===== src/rtl/uart_pkg.sv =====
// Shared UART definitions: receiver state encoding, default bit period
// (also used by the transmitter) and a parity helper.
package uart_pkg;

    localparam int DEFAULT_CLKS_PER_BIT = 434;

    // Receiver FSM state encoding (3 bits, encoding 7 is never used)
    typedef logic [2:0] rx_state_t;

    localparam rx_state_t ST_IDLE    = 3'd0;
    localparam rx_state_t ST_START   = 3'd1;
    localparam rx_state_t ST_DATA    = 3'd2;
    localparam rx_state_t ST_PARITY  = 3'd3;
    localparam rx_state_t ST_STOP    = 3'd4;
    localparam rx_state_t ST_BREAK   = 3'd5;
    localparam rx_state_t ST_CLEANUP = 3'd6;

    // Even-parity bit for a data byte (XOR of all bits)
    function automatic logic even_parity(input logic [7:0] data);
        return ^data;
    endfunction

endpackage


===== src/rtl/uart_rx_deframer_if.sv =====
// Receive-side output bundle of the UART deframer.
// master: the deframer driving the byte and strobes; slave: the consumer.
interface uart_rx_deframer_if;
    logic [7:0] O_RX_BYTE;
    logic       O_RX_DV;
    logic       O_FRAME_ERR;
    logic       O_PARITY_ERR;
    logic       O_RX_BUSY;

    modport master (
        output O_RX_BYTE,
        output O_RX_DV,
        output O_FRAME_ERR,
        output O_PARITY_ERR,
        output O_RX_BUSY
    );

    modport slave (
        input O_RX_BYTE,
        input O_RX_DV,
        input O_FRAME_ERR,
        input O_PARITY_ERR,
        input O_RX_BUSY
    );
endinterface


===== src/rtl/uart_rx_sync.sv =====
// Multi-stage synchroniser for the asynchronous serial line.
// Flops reset to 1 so the line reads as idle while in reset.
module uart_rx_sync #(
    parameter int SYNC_STAGES = 2
) (
    input  logic clk,
    input  logic rst_n,
    input  logic rx_async,
    output logic rx_s
);

    logic [SYNC_STAGES-1:0] sync_q;
    logic [SYNC_STAGES-1:0] sync_d;

    // Shift the raw line in at the bottom of the chain
    always_comb begin
        sync_d = {sync_q[SYNC_STAGES-2:0], rx_async};
    end

    // Synchroniser chain, reset to the idle level
    always_ff @(posedge clk or negedge rst_n) begin
        if (!rst_n) begin
            sync_q <= {SYNC_STAGES{1'b1}};
        end else begin
            sync_q <= sync_d;
        end
    end

    assign rx_s = sync_q[SYNC_STAGES-1];

endmodule


===== src/rtl/uart_rx_deframer.sv =====
// UART receive deframer: 8N1 by default, 8E1 when UART_RX_PARITY_EN is
// defined. Validates the start bit at mid-bit, samples each data bit at
// mid-bit, checks the stop bit and emits one-cycle DV / error strobes.
import uart_pkg::*;

module uart_rx_deframer #(
    parameter int CLKS_PER_BIT = DEFAULT_CLKS_PER_BIT,
    parameter int SYNC_STAGES  = 2
) (
    input  logic                CLOCK,
    input  logic                RESET_N,
    input  logic                RX_SERIAL,
    uart_rx_deframer_if.master  rx_if
);

    localparam int CW = $clog2(CLKS_PER_BIT);
    localparam logic [CW-1:0] HALF_LAST = CW'(CLKS_PER_BIT / 2 - 1);
    localparam logic [CW-1:0] BIT_LAST  = CW'(CLKS_PER_BIT - 1);
    localparam logic [CW-1:0] CNT_ZERO  = '0;
    localparam logic [CW-1:0] CNT_ONE   = CW'(1);

    logic      rx_s;
    rx_state_t state_q,   state_d;
    logic [CW-1:0] clk_cnt_q, clk_cnt_d;
    logic [2:0] bit_idx_q, bit_idx_d;
    logic [7:0] shift_q,   shift_d;
    logic [7:0] rx_byte_q, rx_byte_d;
    logic       dv_q,      dv_d;
    logic       ferr_q,    ferr_d;
    logic       busy_q,    busy_d;
`ifdef UART_RX_PARITY_EN
    logic       par_bit_q, par_bit_d;
    logic       perr_q,    perr_d;
`endif

    uart_rx_sync #(.SYNC_STAGES(SYNC_STAGES)) u_sync (
        .clk      (CLOCK),
        .rst_n    (RESET_N),
        .rx_async (RX_SERIAL),
        .rx_s     (rx_s)
    );

    // Frame FSM: bit timing, data capture, stop/parity checks, strobes
    always_comb begin
        state_d   = state_q;
        clk_cnt_d = clk_cnt_q;
        bit_idx_d = bit_idx_q;
        shift_d   = shift_q;
        rx_byte_d = rx_byte_q;
        busy_d    = busy_q;
        dv_d      = 1'b0;
        ferr_d    = 1'b0;
`ifdef UART_RX_PARITY_EN
        par_bit_d = par_bit_q;
        perr_d    = 1'b0;
`endif
        case (state_q)
            ST_IDLE: begin
                clk_cnt_d = CNT_ZERO;
                bit_idx_d = 3'd0;
                if (!rx_s) begin
                    state_d = ST_START;
                end else begin
                    state_d = ST_IDLE;
                end
            end
            ST_START: begin
                if (clk_cnt_q == HALF_LAST) begin
                    clk_cnt_d = CNT_ZERO;
                    if (!rx_s) begin
                        busy_d  = 1'b1;
                        state_d = ST_DATA;
                    end else begin
                        state_d = ST_IDLE;
                    end
                end else begin
                    clk_cnt_d = clk_cnt_q + CNT_ONE;
                end
            end
            ST_DATA: begin
                if (clk_cnt_q == BIT_LAST) begin
                    clk_cnt_d          = CNT_ZERO;
                    shift_d[bit_idx_q] = rx_s;
                    if (bit_idx_q == 3'd7) begin
                        bit_idx_d = 3'd0;
`ifdef UART_RX_PARITY_EN
                        state_d   = ST_PARITY;
`else
                        state_d   = ST_STOP;
`endif
                    end else begin
                        bit_idx_d = bit_idx_q + 3'd1;
                    end
                end else begin
                    clk_cnt_d = clk_cnt_q + CNT_ONE;
                end
            end
`ifdef UART_RX_PARITY_EN
            ST_PARITY: begin
                if (clk_cnt_q == BIT_LAST) begin
                    clk_cnt_d = CNT_ZERO;
                    par_bit_d = rx_s;
                    state_d   = ST_STOP;
                end else begin
                    clk_cnt_d = clk_cnt_q + CNT_ONE;
                end
            end
`endif
            ST_STOP: begin
                if (clk_cnt_q == BIT_LAST) begin
                    clk_cnt_d = CNT_ZERO;
                    if (rx_s) begin
`ifdef UART_RX_PARITY_EN
                        if (par_bit_q != even_parity(shift_q)) begin
                            perr_d = 1'b1;
                        end else begin
                            rx_byte_d = shift_q;
                            dv_d      = 1'b1;
                        end
`else
                        rx_byte_d = shift_q;
                        dv_d      = 1'b1;
`endif
                        state_d = ST_CLEANUP;
                    end else begin
                        ferr_d  = 1'b1;
                        state_d = ST_BREAK;
                    end
                end else begin
                    clk_cnt_d = clk_cnt_q + CNT_ONE;
                end
            end
            ST_BREAK: begin
                // Hold off until the line returns high so a long low
                // level is not mistaken for a new start bit
                if (rx_s) begin
                    state_d = ST_CLEANUP;
                end else begin
                    state_d = ST_BREAK;
                end
            end
            ST_CLEANUP: begin
                clk_cnt_d = CNT_ZERO;
                bit_idx_d = 3'd0;
                busy_d    = 1'b0;
                state_d   = ST_IDLE;
            end
            default: begin
                clk_cnt_d = CNT_ZERO;
                bit_idx_d = 3'd0;
                busy_d    = 1'b0;
                state_d   = ST_IDLE;
            end
        endcase
    end

    // State, counters, data and registered outputs
    always_ff @(posedge CLOCK or negedge RESET_N) begin
        if (!RESET_N) begin
            state_q   <= ST_IDLE;
            clk_cnt_q <= CNT_ZERO;
            bit_idx_q <= 3'd0;
            shift_q   <= 8'h00;
            rx_byte_q <= 8'h00;
            dv_q      <= 1'b0;
            ferr_q    <= 1'b0;
            busy_q    <= 1'b0;
`ifdef UART_RX_PARITY_EN
            par_bit_q <= 1'b0;
            perr_q    <= 1'b0;
`endif
        end else begin
            state_q   <= state_d;
            clk_cnt_q <= clk_cnt_d;
            bit_idx_q <= bit_idx_d;
            shift_q   <= shift_d;
            rx_byte_q <= rx_byte_d;
            dv_q      <= dv_d;
            ferr_q    <= ferr_d;
            busy_q    <= busy_d;
`ifdef UART_RX_PARITY_EN
            par_bit_q <= par_bit_d;
            perr_q    <= perr_d;
`endif
        end
    end

    assign rx_if.O_RX_BYTE   = rx_byte_q;
    assign rx_if.O_RX_DV     = dv_q;
    assign rx_if.O_FRAME_ERR = ferr_q;
    assign rx_if.O_RX_BUSY   = busy_q;
`ifdef UART_RX_PARITY_EN
    assign rx_if.O_PARITY_ERR = perr_q;
`else
    assign rx_if.O_PARITY_ERR = 1'b0;
`endif

endmodule


===== src/flat_wrapper.sv =====
// flat-port wrapper written by rule: the top's interface ports become plain ports
module uart_rx_deframer_flat 
#(
    parameter int CLKS_PER_BIT = DEFAULT_CLKS_PER_BIT,
    parameter int SYNC_STAGES  = 2
)
  (CLOCK, RESET_N, RX_SERIAL, rx_if_O_RX_BYTE, rx_if_O_RX_DV, rx_if_O_FRAME_ERR, rx_if_O_PARITY_ERR, rx_if_O_RX_BUSY);
  uart_rx_deframer_if rx_if_i ();
  input  logic CLOCK;
  input  logic RESET_N;
  input  logic RX_SERIAL;
  output wire logic [$bits(rx_if_i.O_RX_BYTE)-1:0] rx_if_O_RX_BYTE;
  output wire logic [$bits(rx_if_i.O_RX_DV)-1:0] rx_if_O_RX_DV;
  output wire logic [$bits(rx_if_i.O_FRAME_ERR)-1:0] rx_if_O_FRAME_ERR;
  output wire logic [$bits(rx_if_i.O_PARITY_ERR)-1:0] rx_if_O_PARITY_ERR;
  output wire logic [$bits(rx_if_i.O_RX_BUSY)-1:0] rx_if_O_RX_BUSY;
  assign rx_if_O_RX_BYTE = rx_if_i.O_RX_BYTE;
  assign rx_if_O_RX_DV = rx_if_i.O_RX_DV;
  assign rx_if_O_FRAME_ERR = rx_if_i.O_FRAME_ERR;
  assign rx_if_O_PARITY_ERR = rx_if_i.O_PARITY_ERR;
  assign rx_if_O_RX_BUSY = rx_if_i.O_RX_BUSY;
  uart_rx_deframer #(.CLKS_PER_BIT(CLKS_PER_BIT), .SYNC_STAGES(SYNC_STAGES)) u_core (.CLOCK(CLOCK), .RESET_N(RESET_N), .RX_SERIAL(RX_SERIAL), .rx_if(rx_if_i));
endmodule

===== config.mk =====
export PLATFORM = asap7
export DESIGN_NAME = uart_rx_deframer_flat
export DESIGN_NICKNAME = d
export VERILOG_FILES = /design/src/rtl/uart_pkg.sv /design/src/rtl/uart_rx_deframer_if.sv /design/src/rtl/uart_rx_sync.sv /design/src/rtl/uart_rx_deframer.sv /design/src/flat_wrapper.sv
export SDC_FILE = /design/constraint.sdc
export NUM_CORES = 1
export LEC_CHECK = 0
export ABC_AREA = 1
export BUFFER_PORTS_ARGS = -buffer_cell BUFx2_ASAP7_75t_R
export CORE_UTILIZATION = 61
export CORNER = WC
export CTS_CLUSTER_DIAMETER = 40
export DETAILED_ROUTE_END_ITERATION = 10
export PLACE_DENSITY = 0.82
export SLEW_MARGIN = 10
export SYNTH_ARGS = -nofsm -noshare
export SYNTH_HDL_FRONTEND = slang
export SYNTH_HIERARCHICAL = 1
export SYNTH_MINIMUM_KEEP_SIZE = 0
export SYNTH_SLANG_ARGS = --single-unit

===== constraint.sdc =====
# times in ps, capacitances in fF
create_clock -name CLOCK -period 435 [get_ports CLOCK]
set_clock_uncertainty 15 [all_clocks]
set_input_delay 65.25 -clock CLOCK [delete_from_list [all_inputs] [get_ports CLOCK]]
set_output_delay 65.25 -clock CLOCK [all_outputs]
set_load 3 [all_outputs]

# ---- Word-level counts from Yosys, hierarchy flattened
# Cells that the tools add are included.
dict set report totals {
  input_bits 3
  output_inout_bits 12
  wordCells 63
  ff_bits 36
}
dict set report classes {
  n_reduce_logical 10
  n_eq_ne 12
  n_lt_le_gt_ge 2
  bitwise_logic 2
  muxes 26
  n_addsub 2
}
# op count
set ops {}
lappend ops {{case mux 9 bit (3 select lines)} 1}
lappend ops {{two-way mux 3 bit} 6}
lappend ops {{two-way mux 9 bit} 2}
lappend ops {{case mux 3 bit (5 select lines)} 1}
lappend ops {{two-way mux 1 bit} 10}
lappend ops {{adder 9 x 1 -> 9 bit, second input constant} 1}
lappend ops {{equality test 3 bit, second input constant} 3}
lappend ops {{equality test 9 x 8 -> 1 bit, second input constant} 1}
lappend ops {{equality test 9 bit, second input constant} 1}
lappend ops {{bitwise mux 8 bit} 1}
lappend ops {{inequality test 2 x 1 -> 1 bit, second input constant} 4}
lappend ops {{case mux 3 bit (2 select lines)} 1}
lappend ops {{AND reduction 3 bit} 2}
lappend ops {{< comparator 3 x 4 -> 1 bit, second input constant} 1}
lappend ops {{two-way mux 2 bit} 2}
lappend ops {{AND reduction 2 bit} 2}
lappend ops {{AND reduction 4 bit} 1}
lappend ops {{OR reduction 4 bit} 1}
lappend ops {{adder 3 x 1 -> 3 bit, second input constant} 1}
lappend ops {{demux 1 bit (select 3 bit)} 1}
lappend ops {{equality test 3 x 1 -> 1 bit, second input constant} 1}
lappend ops {{equality test 3 x 2 -> 1 bit, second input constant} 1}
lappend ops {{>= comparator 3 x 1 -> 1 bit, second input constant} 1}
lappend ops {{zero test 3 bit} 1}
lappend ops {{other kinds (6)} 7}

# ---- Logic depth before layout (Yosys ltp)
dict set report depth {
  depth_word 5
  mapped_depth 8
  ltp_nobuf 7
}

# ---- By module
# The synthesis kept the hierarchy.
# module seq_area_each_um2 n_inst area_each_um2 cells_each
set modules_own_cells {}
lappend modules_own_cells {uart_rx_deframer 12.889 1 31.012 218}
lappend modules_own_cells {uart_rx_sync 0.758 1 0.948 5}

# ---- Least setup slack after synthesis
# No wires, ideal clock.
dict set report synth_path {
  path_type {register -> register}
  startpoint {register u_core.clk_cnt_q[2]}
  endpoint {register u_core.rx_byte_q[6] (netlist: u_core/rx_if.O_RX_BYTE[6])}
  setup_slack_ps 22.6
  path_stages_with_launch 8
  arrival_time_ps 363.4
  path_buffers 1
  required_ps 386.1
  setup_time_ps 33.9
  cell_sequence {DFFASRHQNx1 -> NAND2x2 -> NOR2x2 -> NAND3x2 -> NOR2x2 -> BUFx12f -> NOR2x1 -> AO21x2}
}
dict set report synth_between {
  elab_chain_cells 2
}
# element line
set synth_lines {}
lappend synth_lines {{start, declared} uart_rx_deframer.sv:24} ;# logic [CW-1:0] clk_cnt_q, clk_cnt_d;
lappend synth_lines {{start signal, assigned} uart_rx_deframer.sv:174} ;# clk_cnt_q <= clk_cnt_d;
lappend synth_lines {{equality test 9 bit} uart_rx_deframer.sv:110} ;# if (clk_cnt_q == BIT_LAST) begin
lappend synth_lines {{AND reduction 3 bit (no line)} n/a}
lappend synth_lines {{end signal, assigned} uart_rx_deframer.sv:177} ;# rx_byte_q <= rx_byte_d;
lappend synth_lines {{end, declared} uart_rx_deframer.sv:27} ;# logic [7:0] rx_byte_q, rx_byte_d;
# No other way between the ends.
# A chain may end at the register's enable or synchronous reset.

# ---- Final worst setup path
dict set report layout_path {
  startpoint {register u_core.state_q[2]}
  endpoint {register u_core.clk_cnt_q[7]}
}
dict set report layout_between {
  elab_chain_cells 3
}
# element line
set layout_lines {}
lappend layout_lines {{start, declared} uart_rx_deframer.sv:23} ;# rx_state_t state_q, state_d;
lappend layout_lines {{start signal, assigned} uart_rx_deframer.sv:173} ;# state_q <= state_d;
lappend layout_lines {{equality test 3 x 2 -> 1 bit / equality test 3 bit (equally long branches)} uart_rx_deframer.sv:57} ;# case (state_q)
lappend layout_lines {{OR reduction 2 bit (no line)} n/a}
lappend layout_lines {{case mux 9 bit (3 select lines)} uart_rx_deframer.sv:57}
# Several ways; a longest one is shown, not always the timed one.

==> summary.md <==
| Metric | Value |
|---|---|
| Number of design-rule violations left by the first detailed-router iteration | `19` |
| Worst max-slew margin expressed relative to the limit | `34.3%` |
| Worst setup path category | `reg -> reg` |
| DRC viols | `0` |
| Grt M3 use | `around 15%` |
| Number of clock buffers inserted by TritonCTS | `5` |
| Number of input and output port buffers inserted | `13` |
| Die width | `roughly 9.2 um` |
| Most congested layer reported by global routing | `M2` |
| Global-route track usage on M4 | `2.04%` |
| Critical register-to-register path endpoint | `u_core/clk_cnt_q[7]$_DFFE_PN0N_` |
| Net switching component of the power | `0.0296 mW` |
| Required arrival time at the worst endpoint | `464 ps` |
| Skew-Pair Late Insertion Delay | `about 78 ps` |
| Warning count from the yosys run | `34` |
| Worst Hold Margin | `0.883 ps` |
| Summed negative setup slack over all endpoints | `0 ps` |
| Post-synth cell types | `30` |
| Combinational share of power | `around 5.8%` |
| Pin count of the biggest net entering global routing | `32` |
| Number of clock sinks seen by CTS | `36` |
| Count of pins over their slew limit | `0` |
| Clock transition at the registers of the reported paths | `about 51 ps` |
| Reg-to-reg setup timing slack | `15 ps` |
| CTS H-Tree Depth | `2` |
| Initial core utilization | `63.4%` |
| Depth of the most critical reg-to-reg path | `6` |
| Routed length on M2 | `around 180 um` |
| Measured slew at the worst slew-check pin | `210 ps` |
| Hold violation count in the final report | `0` |
| Crit path capture type | `flip-flop` |
| FFs w/ async S/R, synth | `100%` |
| Initial DRT Pass Iterations | `3` |
| Placed cell count | `~330` |
| Floorplan die height | `slightly above 9 um` |
| Worst-case vdd ir drop | `733 uV` |
| M2 capacity usage during global routing | `16.9%` |
| Switching power as a share of total power | `30.4%` |
| Post-route standard cell area excluding fillers | `37.2 um2` |
| Filler-free cell count of the finished design | `340` |
| Share of the cycle needed by the critical path after routing | `96.5%` |
| Reg power frac | `around 46%` |
| Total standard cell area after synthesis | `32.0 um2` |
| Top_reg_cell synth | `DFFASRHQNx1` |
| Part of the total power dissipated in the clock network | `48.4%` |
| Achievable Freq | `2380 MHz` |
| Instance area at placement | `35.8 um2` |
| Lkg Pwr | `411 nW` |
| CP startpoint kind | `flip-flop` |
| Number of vias per cell after detailed routing | `5.85` |
| Maximum clock path buffer count | `2` |
| Cell internal pwr | `0.0672 mW` |
| Min cycle time layout | `420 ps` |
| Class of the worst hold path | `in -> async` |
| # rows | `26` |
| Share of the core filled with cells | `73.7%` |
| Placeable core area | `50.4 um2` |
| Synthesis-to-finish area growth | `16.3%` |
| Clock tree root driver cell | `BUFx2` |
| CTS tree | `done` |
| First-pass GRT wire length | `slightly above 800 um` |
| Count of endpoints failing setup in the final report | `0` |
| Antenna-violating nets left | `0` |
| Share of synthesized area occupied by flip-flops and latches | `42.7%` |
| GP Congestion | `0.570` |
| Number of nets in the finished design | `290` |
| Detailed-route wire length | `480 um` |
| #FFs+latches synth | `36` |
| Launch instance of the worst register-to-register path | `u_core/state_q[2]$_DFFE_PN0P_` |
| Outcome | `finished, final reports clean` |
| Share of cells above drive strength 1 | `27.4%` |
| Total die area | `between 80 and 90 um2` |
| GR Util All Layers | `7.47%` |
| Routed M3 length | `249 um` |
| Vias | `slightly below 2000` |
| Final routed wire length divided by cell count | `1.41 um` |
| Max Fanout on Critical Path | `5` |
| Number of max-cap violations | `0` |
| Ports | `15` |
| Post-Syn Area per Cell | `between 0.1 and 0.15 um2` |
| Crit path DAT | `449 ps` |
| Gate count after technology mapping | `about 220` |
| Antenna cell count | `0` |
| Overflow after GRT | `0` |
| Pwr Density | `approximately 2600 mW/mm2` |
| Placed wire-length estimate | `373 um` |
| Wire length on M4 | `a little under 40 um` |
| Vias in the first global route | `about 1800` |
## metal layers
metal | vias to the layer above | part of all wire (%)
M4 | 13 | 8.1
M5 | 0 | 2.3
M1 | 783 | -
M7 | - | 0
M6 | 0 | 0
M2 | 1099 | 38
M3 | 93 | 52
## layout by cell type, fill, tap and decap left out
cell type,count
AND2x2,8
AND3x1,6
AND3x4,1
AND4x1,1
AO21x1,10
AO21x2,8
AOI21x1,6
BUFx2,31
BUFx3,1
BUFx8,2
DFFASRHQNx1,36
INVx1,39
INVx2,3
INVx3,4
NAND2x1,17
NAND2x2,7
NAND3x1,10
NAND3x2,1
NOR2x1,23
NOR2x2,5
NOR3x1,3
NOR3x2,1
OA21x2,1
OAI21x1,13
OAI22x1,8
OR2x2,1
TIEHIx1,36
TIELOx1,1
XOR2x2,5
## kinds of logic after synthesis
kind of cell | after synthesis | share of synthesized area (%)
and+or+nand+nor | 83 | 29.4
buffers and inverters | 50 | 8.80
AOI/OAI and AO/OA | 46 | 16.2
DFF | 36 | 42.7
xor gates and xnor gates | 5 | 2.51
other | 3 | 0.411
## power groups by stage
stage	registers [mW]	logic [mW]	clock network, mW
floorplan	0.0461	0.00364	0
global placement	0.0461	0.00523	0
detailed placement	0.0461	0.00526	0
CTS	0.0445	0.00552	0.0477
global route	0.0445	0.00603	0.0501
finish	0.0445	0.00562	0.0471
## worst max-delay path, cell delays in order, from the launching register on
cell,delay [ps]
DFFASRHQNx1,105
BUFx2,52
AND3x1,56
INVx2,27
AOI21x1,50
NOR2x2,48
OAI22x1,31
## stage by stage
step	power [mW]	worst slack, ps
floorplan	0.0497	22.6
global placement	0.0513	27.6
detailed placement	0.0513	24.2
CTS	0.0978	16.4
global route	0.101	-1.28
finish	0.0972	15.2
## layout make-up
class                           count  area, um2
Clock inverter                      1     0.0729
Inverter                           45       2.10
Sequential cell                    36       13.6
Tap cell                           52       1.52
Tie cell                           37       1.62
Multi-Input combinational cell    135       15.5
Fill cell                         254       13.3
Clock buffer                        7      0.714
Timing Repair Buffer               27       1.98
## sequential cells by signal, summed over array words and instances, names as in the netlist
register / cells
u_core/rx_if.O_RX_BYTE: 8
u_core/shift_q: 8
u_core/u_sync/sync_q: 2
u_core/rx_if.O_FRAME_ERR: 1
u_core/state_q: 3
u_core/bit_idx_q: 3
u_core/rx_if.O_RX_BUSY: 1
u_core/clk_cnt_q: 9
u_core/rx_if.O_RX_DV: 1
## Yosys cell counts (2+ instances only)
cell / instances / share of area [%]
INVx1: 39 / 5.3
DFFASRHQNx1: 36 / 43
NOR2x1: 23 / 6.3
NAND2x1: 17 / 4.7
OAI21x1: 13 / 4.7
AO21x1: 10 / 2.7
NAND3x1: 10 / 5.0
AND2x2: 8 / 2.2
AO21x2: 8 / 2.6
OAI22x1: 8 / 3.6
NAND2x2: 7 / 3.2
AND3x1: 6 / 1.6
AOI21x1: 6 / 2.2
XOR2x2: 5 / 2.5
NOR2x2: 4 / 1.8
INVx2: 3 / 0.55
INVx3: 3 / 0.68
NOR3x1: 3 / 1.5
BUFx4f: 2 / 0.73
TIEHIx1: 2 / 0.27
## how the worst max path moves through the flow
stage | start | endpoint | slack [ps]
after CTS | u_core/state_q[2]$_DFFE_PN0P_ | u_core/clk_cnt_q[7]$_DFFE_PN0N_ | 16
after global placement | u_core/state_q[2]$_DFFE_PN0P_ | u_core/clk_cnt_q[7]$_DFFE_PN0N_ | 28
after floorplan | u_core/clk_cnt_q[2]$_DFFE_PN0N_ | u_core/rx_if.O_RX_BYTE[6]$_DFFE_PN0P_ | 23
after detailed placement | u_core/clk_cnt_q[7]$_DFFE_PN0N_ | u_core/clk_cnt_q[7]$_DFFE_PN0N_ | 24
final | u_core/state_q[2]$_DFFE_PN0P_ | u_core/clk_cnt_q[7]$_DFFE_PN0N_ | 15
after global routing | u_core/state_q[2]$_DFFE_PN0P_ | u_core/clk_cnt_q[7]$_DFFE_PN0N_ | -1
## repair_timing
| item | 4_1_cts | 5_1_grt |
|---|---|---|
| resized for setup | 0 | 1 |
| hold buffers | 2 | 0 |
| setup buffers | 0 | 4 |
| setup endpoints to repair | 0 | 4 |
| endpoints found under the hold margin | 1 | 0 |
Note: power is estimated with default switching activity, not from simulation.
